<file path="src/rtl/uart_tx_arbiter.sv">
// Round-robin arbiter sharing one uart_tx among N_CH byte producers, up to MAX_BURST bytes per grant.
// Optional UART_ARB_HDR_EN: each grant is prefixed by a header byte {HDR_TAG, channel}.
module uart_tx_arbiter #(
  parameter int N_CH      = 4,
  parameter int MAX_BURST = 4,
  parameter int TIMEOUT   = 0
`ifdef UART_ARB_HDR_EN
  ,
  parameter logic [3:0] HDR_TAG = 4'hA
`endif
) (
  input  logic              i_clk,
  input  logic              i_reset,
  input  logic [N_CH-1:0]   i_req_valid,
  input  logic [N_CH*8-1:0] i_req_data,
  output logic [N_CH-1:0]   o_req_ready,
  output logic [7:0]        o_tx_data,
  output logic              o_tx_valid,
  input  logic              i_tx_ready,
  output logic [N_CH-1:0]   o_grant,
  output logic              o_busy,
  output logic              o_timeout
);
  localparam int            PW        = $clog2(N_CH);
  localparam int            TW        = (TIMEOUT > 1) ? $clog2(TIMEOUT) : 1;
  localparam logic [TW-1:0] TO_LAST   = TW'((TIMEOUT > 0) ? TIMEOUT - 1 : 0);
  localparam logic [8:0]    BURST_LIM = 9'(MAX_BURST);
  localparam logic [PW-1:0] LAST_CH   = PW'(N_CH - 1);

`ifdef UART_ARB_HDR_EN
  typedef enum logic [1:0] {IDLE, HDR, LOAD, WAIT} state_e;
`else
  typedef enum logic [1:0] {IDLE, LOAD, WAIT} state_e;
`endif

  state_e          state_q;
  logic [PW-1:0]   ptr_q, gidx_q;
  logic [7:0]      burst_q;
  logic [TW-1:0]   wait_q;
  logic [N_CH-1:0] grant_q, req_ready_q;
  logic [7:0]      tx_data_q;
  logic            tx_valid_q, timeout_q;

  // First valid channel at or after ptr_q, wrapping.
  logic [PW-1:0] gnt_d;
  logic          any_d;
  logic [PW:0]   scan;
  always_comb begin
    gnt_d = ptr_q;
    any_d = 1'b0;
    scan  = '0;
    for (int i = 0; i < N_CH; i++) begin
      scan = {1'b0, ptr_q} + (PW+1)'(i);
      if (scan >= (PW+1)'(N_CH)) scan = scan - (PW+1)'(N_CH);
      if (!any_d && i_req_valid[scan[PW-1:0]]) begin
        gnt_d = scan[PW-1:0];
        any_d = 1'b1;
      end
    end
  end

  logic [8:0]    burst_nx;
  logic          more_d, tmo_hit;
  logic [PW-1:0] next_ptr;
  assign burst_nx = {1'b0, burst_q} + 9'd1;
  assign more_d   = i_req_valid[gidx_q] && (burst_nx < BURST_LIM);
  assign tmo_hit  = (TIMEOUT > 0) && (wait_q == TO_LAST);
  assign next_ptr = (gidx_q == LAST_CH) ? '0 : gidx_q + 1'b1;

  // o_req_ready pulses during LOAD, the same cycle the byte is sampled, so the
  // producer has already advanced by the time WAIT looks at its valid again.
  always_ff @(posedge i_clk) begin
    if (i_reset) begin
      state_q     <= IDLE;
      ptr_q       <= '0;
      gidx_q      <= '0;
      burst_q     <= '0;
      wait_q      <= '0;
      grant_q     <= '0;
      req_ready_q <= '0;
      tx_data_q   <= '0;
      tx_valid_q  <= 1'b0;
      timeout_q   <= 1'b0;
    end else begin
      req_ready_q <= '0;
      timeout_q   <= 1'b0;
      case (state_q)
        IDLE: if (any_d) begin
          gidx_q  <= gnt_d;
          grant_q <= N_CH'(1) << gnt_d;
`ifdef UART_ARB_HDR_EN
          tx_data_q  <= {HDR_TAG, 4'(gnt_d)};
          tx_valid_q <= 1'b1;
          wait_q     <= '0;
          state_q    <= HDR;
`else
          req_ready_q <= N_CH'(1) << gnt_d;
          state_q     <= LOAD;
`endif
        end
`ifdef UART_ARB_HDR_EN
        HDR: if (i_tx_ready) begin
          tx_valid_q <= 1'b0;
          if (i_req_valid[gidx_q]) begin
            req_ready_q <= grant_q;
            state_q     <= LOAD;
          end else begin
            state_q <= IDLE;
            ptr_q   <= next_ptr;
            grant_q <= '0;
            burst_q <= '0;
          end
        end else if (tmo_hit) begin
          timeout_q  <= 1'b1;
          tx_valid_q <= 1'b0;
          state_q    <= IDLE;
          ptr_q      <= next_ptr;
          grant_q    <= '0;
          burst_q    <= '0;
        end else begin
          wait_q <= wait_q + 1'b1;
        end
`endif
        LOAD: begin
          tx_data_q  <= i_req_data[{gidx_q, 3'b000} +: 8];
          tx_valid_q <= 1'b1;
          wait_q     <= '0;
          state_q    <= WAIT;
        end
        WAIT: if (i_tx_ready) begin
          tx_valid_q <= 1'b0;
          if (more_d) begin
            burst_q     <= burst_nx[7:0];
            req_ready_q <= grant_q;
            state_q     <= LOAD;
          end else begin
            state_q <= IDLE;
            ptr_q   <= next_ptr;
            grant_q <= '0;
            burst_q <= '0;
          end
        end else if (tmo_hit) begin
          timeout_q  <= 1'b1;
          tx_valid_q <= 1'b0;
          state_q    <= IDLE;
          ptr_q      <= next_ptr;
          grant_q    <= '0;
          burst_q    <= '0;
        end else begin
          wait_q <= wait_q + 1'b1;
        end
        default: state_q <= IDLE;
      endcase
    end
  end

  assign o_req_ready = req_ready_q;
  assign o_tx_data   = tx_data_q;
  assign o_tx_valid  = tx_valid_q;
  assign o_grant     = grant_q;
  assign o_busy      = (state_q != IDLE);
  assign o_timeout   = timeout_q;
endmodule

</file>
<file path="config.mk">
export PLATFORM = asap7
export DESIGN_NAME = uart_tx_arbiter
export DESIGN_NICKNAME = d
export VERILOG_FILES = /design/src/rtl/uart_tx_arbiter.sv
export SDC_FILE = /design/constraint.sdc
export NUM_CORES = 1
export LEC_CHECK = 0
export BUFFER_PORTS_ARGS = -buffer_cell BUFx4_ASAP7_75t_R
export CORE_MARGIN = 1.5
export CORE_UTILIZATION = 52
export CORNER = BC
export CTS_CLUSTER_DIAMETER = 40
export DETAILED_ROUTE_END_ITERATION = 8
export HOLD_SLACK_MARGIN = 10.0
export PLACE_DENSITY_LB_ADDON = 0.08
export SLEW_MARGIN = 40
export SYNTH_ARGS = -nofsm -noshare
export SYNTH_HDL_FRONTEND = slang
export SYNTH_SLANG_ARGS = --single-unit
</file>
<file path="constraint.sdc">
# times in ps, capacitances in fF
create_clock -name i_clk -period 450 [get_ports i_clk]
set_input_delay 67.5 -clock i_clk [delete_from_list [all_inputs] [get_ports i_clk]]
set_output_delay 67.5 -clock i_clk [all_outputs]
set_load 2 [all_outputs]
</file>
==> results_dict.tcl, run 1 <==
set metrics [dict create \
    vias 1946 \
    core-area_um2 44.1 \
    drive_gt1_frac 0.448 \
    period_share 0.474 \
    grt_overflow 0 \
    place_area_um2 29.9 \
    postCtsHoldBufs 0 \
    seq_area_frac_synth 0.302 \
    instances_no_fill 307 \
    clockBufferDepth 2 \
    worstPathRequired_ps 478 \
    worstSetupPathType "reg -> reg" \
    worst_slew_pin_slew_ps 86.9 \
    route.detailed.drc 0 \
    first_pass_iters 3 \
    cts-root-buf "BUFx2" \
    yosysUniqueCellTypes 30 \
    hold_viol 0 \
    area.growth.synth_to_final_pct 25.2 \
    nNetsFinal 299 \
    ios 58 \
    synth-seq-cells 25 \
    setup_tns_ps 0 \
    leakagePower_nw 18.6 \
    slowest_stage "DFFHQNx1" \
    cp-start-kind "register" \
    grt_max_degree 36 \
    synth-xor-area-share 0.00664 \
    netlist_area_um2 24.2 \
    die_area_um2 96.4 \
    grt_usage 0.0635 \
    wl_per_cell_um 1.61 \
    path_common_cell "OR3x1" \
    place_inst 303 \
    synth-simple-area-share 0.216 \
    h-tree-depth 1 \
    gp_congestion 0.502 \
    synth-compound-area-share 0.330 \
    clkSlewWorstSetupHoldPaths_ps 32 \
    row_count 24 \
    mostFrequentLayoutCells "BUFx4 (56), INVx1 (42), OA211x2 (33)" \
    fp.dieH_um 9.82 \
    slew_violations 0 \
    hold_class "in -> reg" \
    maxSlewHeadroom 0.728 \
    synthCells 213 \
    synth_comb_area_leader "compound AO/OA/AOI/OAI gates" \
    synth.net_count 252 \
    synth_top_cell_by_area "DFFHQNx1" \
    netlist_top_cells_area "DFFHQNx1 (30%), OA211x2 (16%), NAND2x1 (8.7%)" \
    power_density_nw_per_um2 8490 \
    setup_viol 0 \
    synth_area_per_cell_um2 0.113 \
    critical_path.top_delay_family "flip-flops" \
    rsz0062_at_grt "false" \
    synth_top_area_share 0.302 \
    clock_latency_ps 37 \
    rrSetupSlack_ps 237 \
    ant_nets 0 \
    cts_buffers 3 \
    period_minus_slack_ps 213 \
    grt_pass1_vias 1774 \
    numClockSinks 25 \
    dpl.hpwl_um 408 \
    vias_per_cell 6.34 \
    drv_cap 0 \
    worst_ep_arrival_time_ps 242 \
    synthAdderAreaFrac 0 \
    path_cells "INVx1 -> AOI211x1 -> OR3x1 -> OR3x1 -> AOI21x1" \
    place_ws_ps 234 \
    first_iter_violations 46 \
    ys.warnings.count 1 \
    cts_setup_buffers 0 \
    max_stage_delay_ps 68 \
    ir_worst_vdd_v 0.00178 \
    routed_wl_um 494 \
    status "finished, final reports clean" \
    clock_skew_ps 3.69 \
    fmax_ghz 4.69 \
    cts_tree "done" \
    die_x_um 9.82 \
    layout_commonest_cell "BUFx4" \
    setup_slack_ps 237 \
    initial_utilization 0.548 \
    port_buffers 56 \
    ctsResizeCount 0 \
    end_kind "register" \
    timing.critical_path.buf_inv 1 \
    grt_first_pass_wirelength_um 813 \
    cp_max_fo 14 \
    fin_area_um2 30.2 \
    n_antenna_cell 0 \
]
==> flip-flops by register name, indices dropped and copies added, names as in the netlist <==
signal / flops
o_tx_data: 8
ptr_q: 2
state_q: 2
o_req_ready: 4
o_tx_valid: 1
gidx_q: 2
o_grant: 4
burst_q: 2
==> final timing paths <==
path	from	endpoint	cells past startpoint
worst max-delay path	gidx_q[1]$_SDFFE_PP0P_	burst_q[1]$_SDFFE_PP0P_	5
worst min-delay path	i_reset	burst_q[1]$_SDFFE_PP0P_	2
worst max register to register	gidx_q[1]$_SDFFE_PP0P_	burst_q[1]$_SDFFE_PP0P_	5
worst min register to register	o_grant[0]$_SDFFE_PP0P_	o_req_ready[0]$_SDFF_PP0_	2
==> worst reg2reg max path: stages, from the launching register on <==
cell	delay, ps
DFFHQNx1	68
INVx1	42
AOI211x1	25
OR3x1	36
OR3x1	26
AOI21x1	9
==> where the power goes <==
part           total [mW]  switching [mW]  leakage (nW)  internal [mW]
clock              0.0373          0.0253         0.174         0.0120
combinational       0.113          0.0521          14.3         0.0606
sequential          0.107         0.00775          4.06         0.0988
==> cells by family (layout without fill, tap and decap cells) <==
family	count (synthesis)	in the layout
other	1	1
xor gates and xnor gates	1	1
buffers and inverters	61	107
AOI/OAI and AO/OA	67	67
and+or+nand+nor	58	58
DFF	25	25
==> layout make-up <==
| cell class | instances | area [µm²] |
|---|---|---|
| tie | 1 | 0.0437 |
| clock buffer | 4 | 0.292 |
| fill | 255 | 13.9 |
| sequential | 25 | 7.29 |
| timing repair buffer | 57 | 5.80 |
| tap | 48 | 1.40 |
| multi-input combinational | 126 | 13.3 |
| inverter | 46 | 2.07 |
==> synth_stat cells, drive strengths merged <==
cell type / count
OA222: 1
AND2: 9
AO21: 5
OR3: 9
NOR3: 1
OR2: 2
AO222: 1
OAI22: 1
AOI22: 1
OR4: 1
INV: 46
NOR2: 8
OA21: 2
OAI21: 9
AOI211: 1
AO22: 5
BUF: 15
AND3: 4
DFFHQN: 25
AOI21: 3
XOR2: 1
AO32: 5
OA211: 33
TIELO: 1
NAND2: 24
==> routing by layer <==
| layer | GRT usage | up-vias | wire (µm) |
|---|---|---|---|
| M2 | 0.144 | 966 | 196 |
| M5 | 0.0454 | 2 | 57 |
| M1 | - | 807 | - |
| M4 | 0.0186 | 51 | 39 |
| M3 | 0.106 | 120 | 199 |
| M6 | 0 | 0 | 0 |
| M7 | 0 | - | 0 |
==> metrics by stage <==
stage,power [mW],hold slack [ps],util
6_report,0.257,39.1,0.686
5_1_grt,0.265,37.3,0.686
4_1_cts,0.258,39.0,0.686
3_5_place_dp,0.223,48.4,0.679
3_3_place_gp,0.223,48.2,0.679
2_1_floorplan,0.197,47.4,-
No activity file was read; power rests on OpenSTA's default activity.
==> run 2: changes to the inputs <==
- ABC_AREA: not set -> 1
- clock period: 450 -> 200 ps (I/O delays scaled with it)
==> run 2 against run 1 <==
Power rose to 3.0 times the previous value. Clock power grew to 3.0 times the previous value. Die area is 15% higher. The run now ends with negative setup slack unresolved.
==> results_dict.tcl, run 2 <==
set metrics [dict create \
    clock_skew_ps 3.20 \
    cts_tree "done" \
    max_stage_delay_ps 42 \
    cts_buffers 3 \
    hold_viol 0 \
    first_iter_violations 10 \
    slowest_stage "DFFHQNx1" \
    cp-start-kind "register" \
    cp_max_fo 10 \
    period_share 1.16 \
    status "complete, but fails checks" \
    ir_worst_vdd_v 0.00616 \
    h-tree-depth 1 \
    synth-seq-cells 25 \
    end_kind "register" \
    synthCells 254 \
    worstPathRequired_ps 231 \
    wl_m3_um 261 \
    row_count 27 \
    period_minus_slack_ps 231 \
    synth_area_per_cell_um2 0.116 \
    die_area_um2 111 \
    synth_top_area_share 0.248 \
    grt_first_pass_wirelength_um 979 \
    gp_congestion 0.527 \
    slew_violations 0 \
    ys_dominant_reg_cell "DFFHQNx1" \
    dpl.hpwl_um 500 \
    n_antenna_cell 0 \
    setup_slack_ps -31.3 \
    grt_overflow 0 \
    core-area_um2 54.7 \
    wl_m2_um 221 \
    grt_pass1_vias 2335 \
    port_buffers 56 \
    die_x_um 10.5 \
    ios 58 \
    instances_no_fill 392 \
    yosysMostFrequentCell "OA21x2" \
    holdWs_ps 20.8 \
    nNetsFinal 378 \
    cts-root-buf "BUFx2" \
    hold_class "in -> reg" \
    path_cells "BUFx6f -> INVx5 -> NAND2x1 -> AOI21x1 -> NOR2x2 -> NAND2x1 -> XOR2x2 -> NAND2x2 -> NAND2x2 -> BUFx3 -> NAND3x1 -> AOI21x1" \
    drive_gt1_frac 0.506 \
    netlist_top_cells_area "DFFHQNx1 (25%), OA21x2 (13%), AOI21x1 (11%)" \
    place_inst 386 \
    first_pass_iters 3 \
    vias_per_cell 5.82 \
    power_density_nw_per_um2 19700 \
    synth_commonest_cells "OA21x2 (38), INVx1 (37), AOI21x1 (28)" \
    leakagePower_nw 26.6 \
    async_flop_share 0 \
    clock_latency_ps 37 \
    timing.critical_path.buf_inv 3 \
    wl_per_cell_um 1.45 \
    drv_cap 0 \
    initial_utilization 0.537 \
    worst_ep_arrival_time_ps 262 \
    fmax_ghz 4.32 \
    numClockSinks 25 \
    route.detailed.drc 0 \
    yosysUniqueCellTypes 27 \
    rsz0062_at_grt "true" \
    worstSetupPathType "reg -> reg" \
    clkSlewWorstSetupHoldPaths_ps 32 \
    synth.net_count 293 \
    netlist_area_um2 29.4 \
    largest_reg_flops 8 \
    mostFrequentLayoutCells "BUFx4 (56), OA21x2 (38), INVx1 (36)" \
    ys.warnings.count 1 \
    grt_max_degree 18 \
    area.growth.synth_to_final_pct 34.6 \
    layout_commonest_cell "BUFx4" \
    violations "negative setup slack" \
    grt_usage 0.0660 \
    place_ws_ps -32.4 \
    worst_slew_pin_slew_ps 61.2 \
    vias 2280 \
    setup_viol 10 \
    clockBufferDepth 2 \
    maxSlewHeadroom 0.809 \
    fp.dieH_um 10.5 \
    critical_path.top_delay_family "simple AND/OR/NAND/NOR gates" \
    seq_area_frac_synth 0.248 \
    ant_nets 0 \
    route.m4.wl_um 49 \
    synth_top_cell_by_area "DFFHQNx1" \
    routed_wl_um 569 \
]
run 2: power by group:
group	switching (mW)	internal, mW
Clock	0.0587	0.0547
Combinational	0.210	0.212
Sequential	0.0165	0.230
run 2: timing repair:
action	4_1_cts	5_1_grt
hold buffers	1	0
setup buffers	0	1
endpoints found under the setup margin	10	10
endpoints found under the hold margin	1	0
pin swaps	3	2
gates resized for setup	1	2
run 2: worst paths after layout:
kind / startpoint / endpoint / slack [ps] / depth (start not counted)
max: ptr_q[0]$_SDFFE_PP0P_ / o_grant[0]$_SDFFE_PP0P_ / -31 / 12
min: i_reset / o_grant[1]$_SDFFE_PP0P_ / 21 / 3
max reg2reg: ptr_q[0]$_SDFFE_PP0P_ / o_grant[0]$_SDFFE_PP0P_ / -31 / 12
min reg2reg: state_q[1]$_SDFFE_PP0P_ / state_q[0]$_SDFFE_PP0P_ / 43 / 1
run 2: layout make-up:
cell class / count / area [µm²]
sequential: 25 / 7.29
tap: 54 / 1.57
clock buffer: 4 / 0.452
timing repair buffer: 89 / 8.70
fill: 308 / 15.1
multi-input combinational: 178 / 19.6
inverter: 41 / 1.91
tie: 1 / 0.0437
run 2: worst register-to-register path: cells and delay by family, from the launching register on:
kind	cells	stage delay [ps]
AOI/OAI and AO/OA	2	24
buffers and inverters	3	52
xor gates and xnor gates	1	28
DFF	1	42
and+or+nand+nor	6	80
run 2: metal layers:
metal	global-route usage	part of all wire	up-vias
M3	0.125	0.46	95
M1	-	-	994
M2	0.143	0.39	1156
M6	0	0	0
M7	0	0	-
M5	0.0329	0.065	0
M4	0.0204	0.086	35
run 2: metrics by stage:
step	total power, mW	TNS [ps]	utilization	area (µm²)
after floorplan	0.548	-216	-	29.6
after global placement	0.669	-249	0.710	38.8
after detailed placement	0.671	-280	0.710	38.8
after CTS	0.781	-272	0.720	39.4
after global routing	0.808	-358	0.723	39.6
final	0.781	-274	0.723	39.6
run 2: kinds of logic after synthesis:
| family | synth area share |
|---|---|
| other | 0.00149 |
| xor gates and xnor gates | 0.0218 |
| and+or+nand+nor | 0.277 |
| DFF | 0.248 |
| AOI/OAI and AO/OA | 0.360 |
| buffers and inverters | 0.0917 |
==> run 3: changes to the inputs <==
- CTS_BUF_LIST: not set -> BUFx2_ASAP7_75t_R BUFx4_ASAP7_75t_R BUFx8_ASAP7_75t_R
- SKIP_LAST_GASP: not set -> 1
==> run 3 against run 2 <==
The run still ends with negative setup slack unresolved. Core utilization shrank 0.43 points. First-iteration DRC count is 50% lower. Non-clock buffer count is the same. Critical path depth is the same. Power decreased by 4.4%. Clock skew hardly changed. Combinational power about the same. Fmax increased by 0.19%. Design area shrank 0.59%. Clock power is 28% lower. Largest power group unchanged.
==> results_dict.tcl, run 3 (synthesis gave the netlist of run 2 again) <==
set metrics [dict create \
    wl_per_cell_um 1.45 \
    cp-start-kind "register" \
    worstPathRequired_ps 230 \
    vias 2303 \
    layout_commonest_cell "BUFx4" \
    path_cells "BUFx6f -> INVx5 -> NAND2x1 -> AOI21x1 -> NOR2x2 -> NAND2x1 -> XOR2x2 -> NAND2x2 -> NAND2x2 -> BUFx3 -> NAND3x1 -> AOI21x1" \
    p_total_mw 0.746 \
    grt_pass1_vias 2335 \
    drv_cap 0 \
    power_density_nw_per_um2 19000 \
    holdWs_ps 21.3 \
    initial_utilization 0.537 \
    clkSlewWorstSetupHoldPaths_ps 32 \
    ant_nets 0 \
    row_count 27 \
    largest_reg_flops 8 \
    reg2reg_from "ptr_q[0]$_SDFFE_PP0P_" \
    first_pass_iters 2 \
    worst_ep_arrival_time_ps 261 \
    critical_path.top_delay_family "simple AND/OR/NAND/NOR gates" \
    dpl.hpwl_um 500 \
    gp_congestion 0.527 \
    die_area_um2 111 \
    worst_slew_pin_slew_ps 61.5 \
    hold_class "in -> reg" \
    place_ws_ps -32.4 \
    cts_tree "done" \
    drive_gt1_frac 0.506 \
    crit_start "ptr_q[0]$_SDFFE_PP0P_" \
    clock_skew_ps 3.20 \
    fmax_ghz 4.33 \
    setup_slack_ps -30.8 \
    worstSetupPathType "reg -> reg" \
    route.detailed.drc 0 \
    die_x_um 10.5 \
    n_fill_cell 312 \
    nNetsFinal 378 \
    clockBufferDepth 2 \
    first_iter_violations 5 \
    cp_max_fo 10 \
    grt_first_pass_wirelength_um 979 \
    vias_per_cell 5.88 \
    leakagePower_nw 26.4 \
    setup_viol 10 \
    port_buffers 56 \
    period_minus_slack_ps 231 \
    violations "negative setup slack" \
    period_share 1.15 \
    routed_wl_um 570 \
    fp.dieH_um 10.5 \
    end_kind "register" \
    ir_worst_vdd_v 0.00473 \
    maxSlewHeadroom 0.808 \
    grt_usage 0.0660 \
    rsz0062_at_grt "true" \
    ios 58 \
    hold_viol 0 \
    timing.critical_path.buf_inv 3 \
    status "complete, but fails checks" \
    setup_tns_ps -278 \
    finish.utilization 0.719 \
    n_antenna_cell 0 \
    grt_overflow 0 \
    mostFrequentLayoutCells "BUFx4 (56), OA21x2 (38), INVx1 (36)" \
    max_stage_delay_ps 42 \
    cts-root-buf "BUFx2" \
    clock_latency_ps 37 \
    cts_buffers 3 \
    slowest_stage "DFFHQNx1" \
    grt_max_degree 18 \
    slew_violations 0 \
    core-area_um2 54.7 \
    h-tree-depth 1 \
    area.growth.synth_to_final_pct 33.8 \
    numClockSinks 25 \
    hp-start "i_reset" \
]
-- run 3: cell count changes in the layout (fill, tap and decap cells not counted), sizes merged --
cell and change:
INV +1, BUF -1
-- run 3: worst paths after layout --
check | to | slack, ps | cells past startpoint
max | o_grant[0]$_SDFFE_PP0P_ | -31 | 12
min | o_grant[1]$_SDFFE_PP0P_ | 21 | 3
max reg2reg | o_grant[0]$_SDFFE_PP0P_ | -31 | 12
min reg2reg | state_q[0]$_SDFFE_PP0P_ | 43 | 1
-- run 3: cell type report --
| class | instances | area [µm²] | area share |
|---|---|---|---|
| inverters | 41 | 1.91 | 0.0485 |
| clock buffers | 3 | 0.219 | 0.00556 |
| tie cells | 1 | 0.0437 | 0.00111 |
| multi-input cells | 178 | 19.6 | 0.498 |
| repair buffers | 89 | 8.65 | 0.220 |
| flip-flops and latches | 25 | 7.29 | 0.185 |
| clock inverters | 1 | 0.0583 | 0.00148 |
| well taps | 54 | 1.57 | 0.0400 |
-- run 3: per-layer routing --
metal  routed length (µm)  vias up  global-route usage
M7                      0        -                   0
M6                      0        0                   0
M5                     37        0              0.0329
M4                     52       33              0.0204
M3                    260      106               0.125
M2                    219     1170               0.143
M1                      -      994                   -
-- run 3: stage by stage --
step | cell area (µm²) | cells
after floorplan | 29.6 | 254
after global placement | 38.8 | 386
after detailed placement | 38.8 | 386
after CTS | 39.2 | 391
after global routing | 39.4 | 392
final | 39.4 | 392
-- run 3: worst reg2reg max path, delay by kind of cell (launching register included) --
kind                      cells  stage delay [ps]
xor gates and xnor gates      1               28
and+or+nand+nor               6               80
buffers and inverters         3               51
AOI/OAI and AO/OA             2               24
DFF                           1               42
-- run 3: where the power goes --
part / total [mW] / switching, mW / internal [mW]
Combinational: 0.419 / 0.209 / 0.210
Clock: 0.0810 / 0.0586 / 0.0224
Sequential: 0.246 / 0.0165 / 0.230
-- run 3: repair_timing --
item,CTS,global route
cloned,0,0
hold buffers,1,0
resized for setup,1,1
endpoints found under the setup margin,10,10
endpoints found under the hold margin,1,0
pin swaps,2,0
setup buffers,0,1
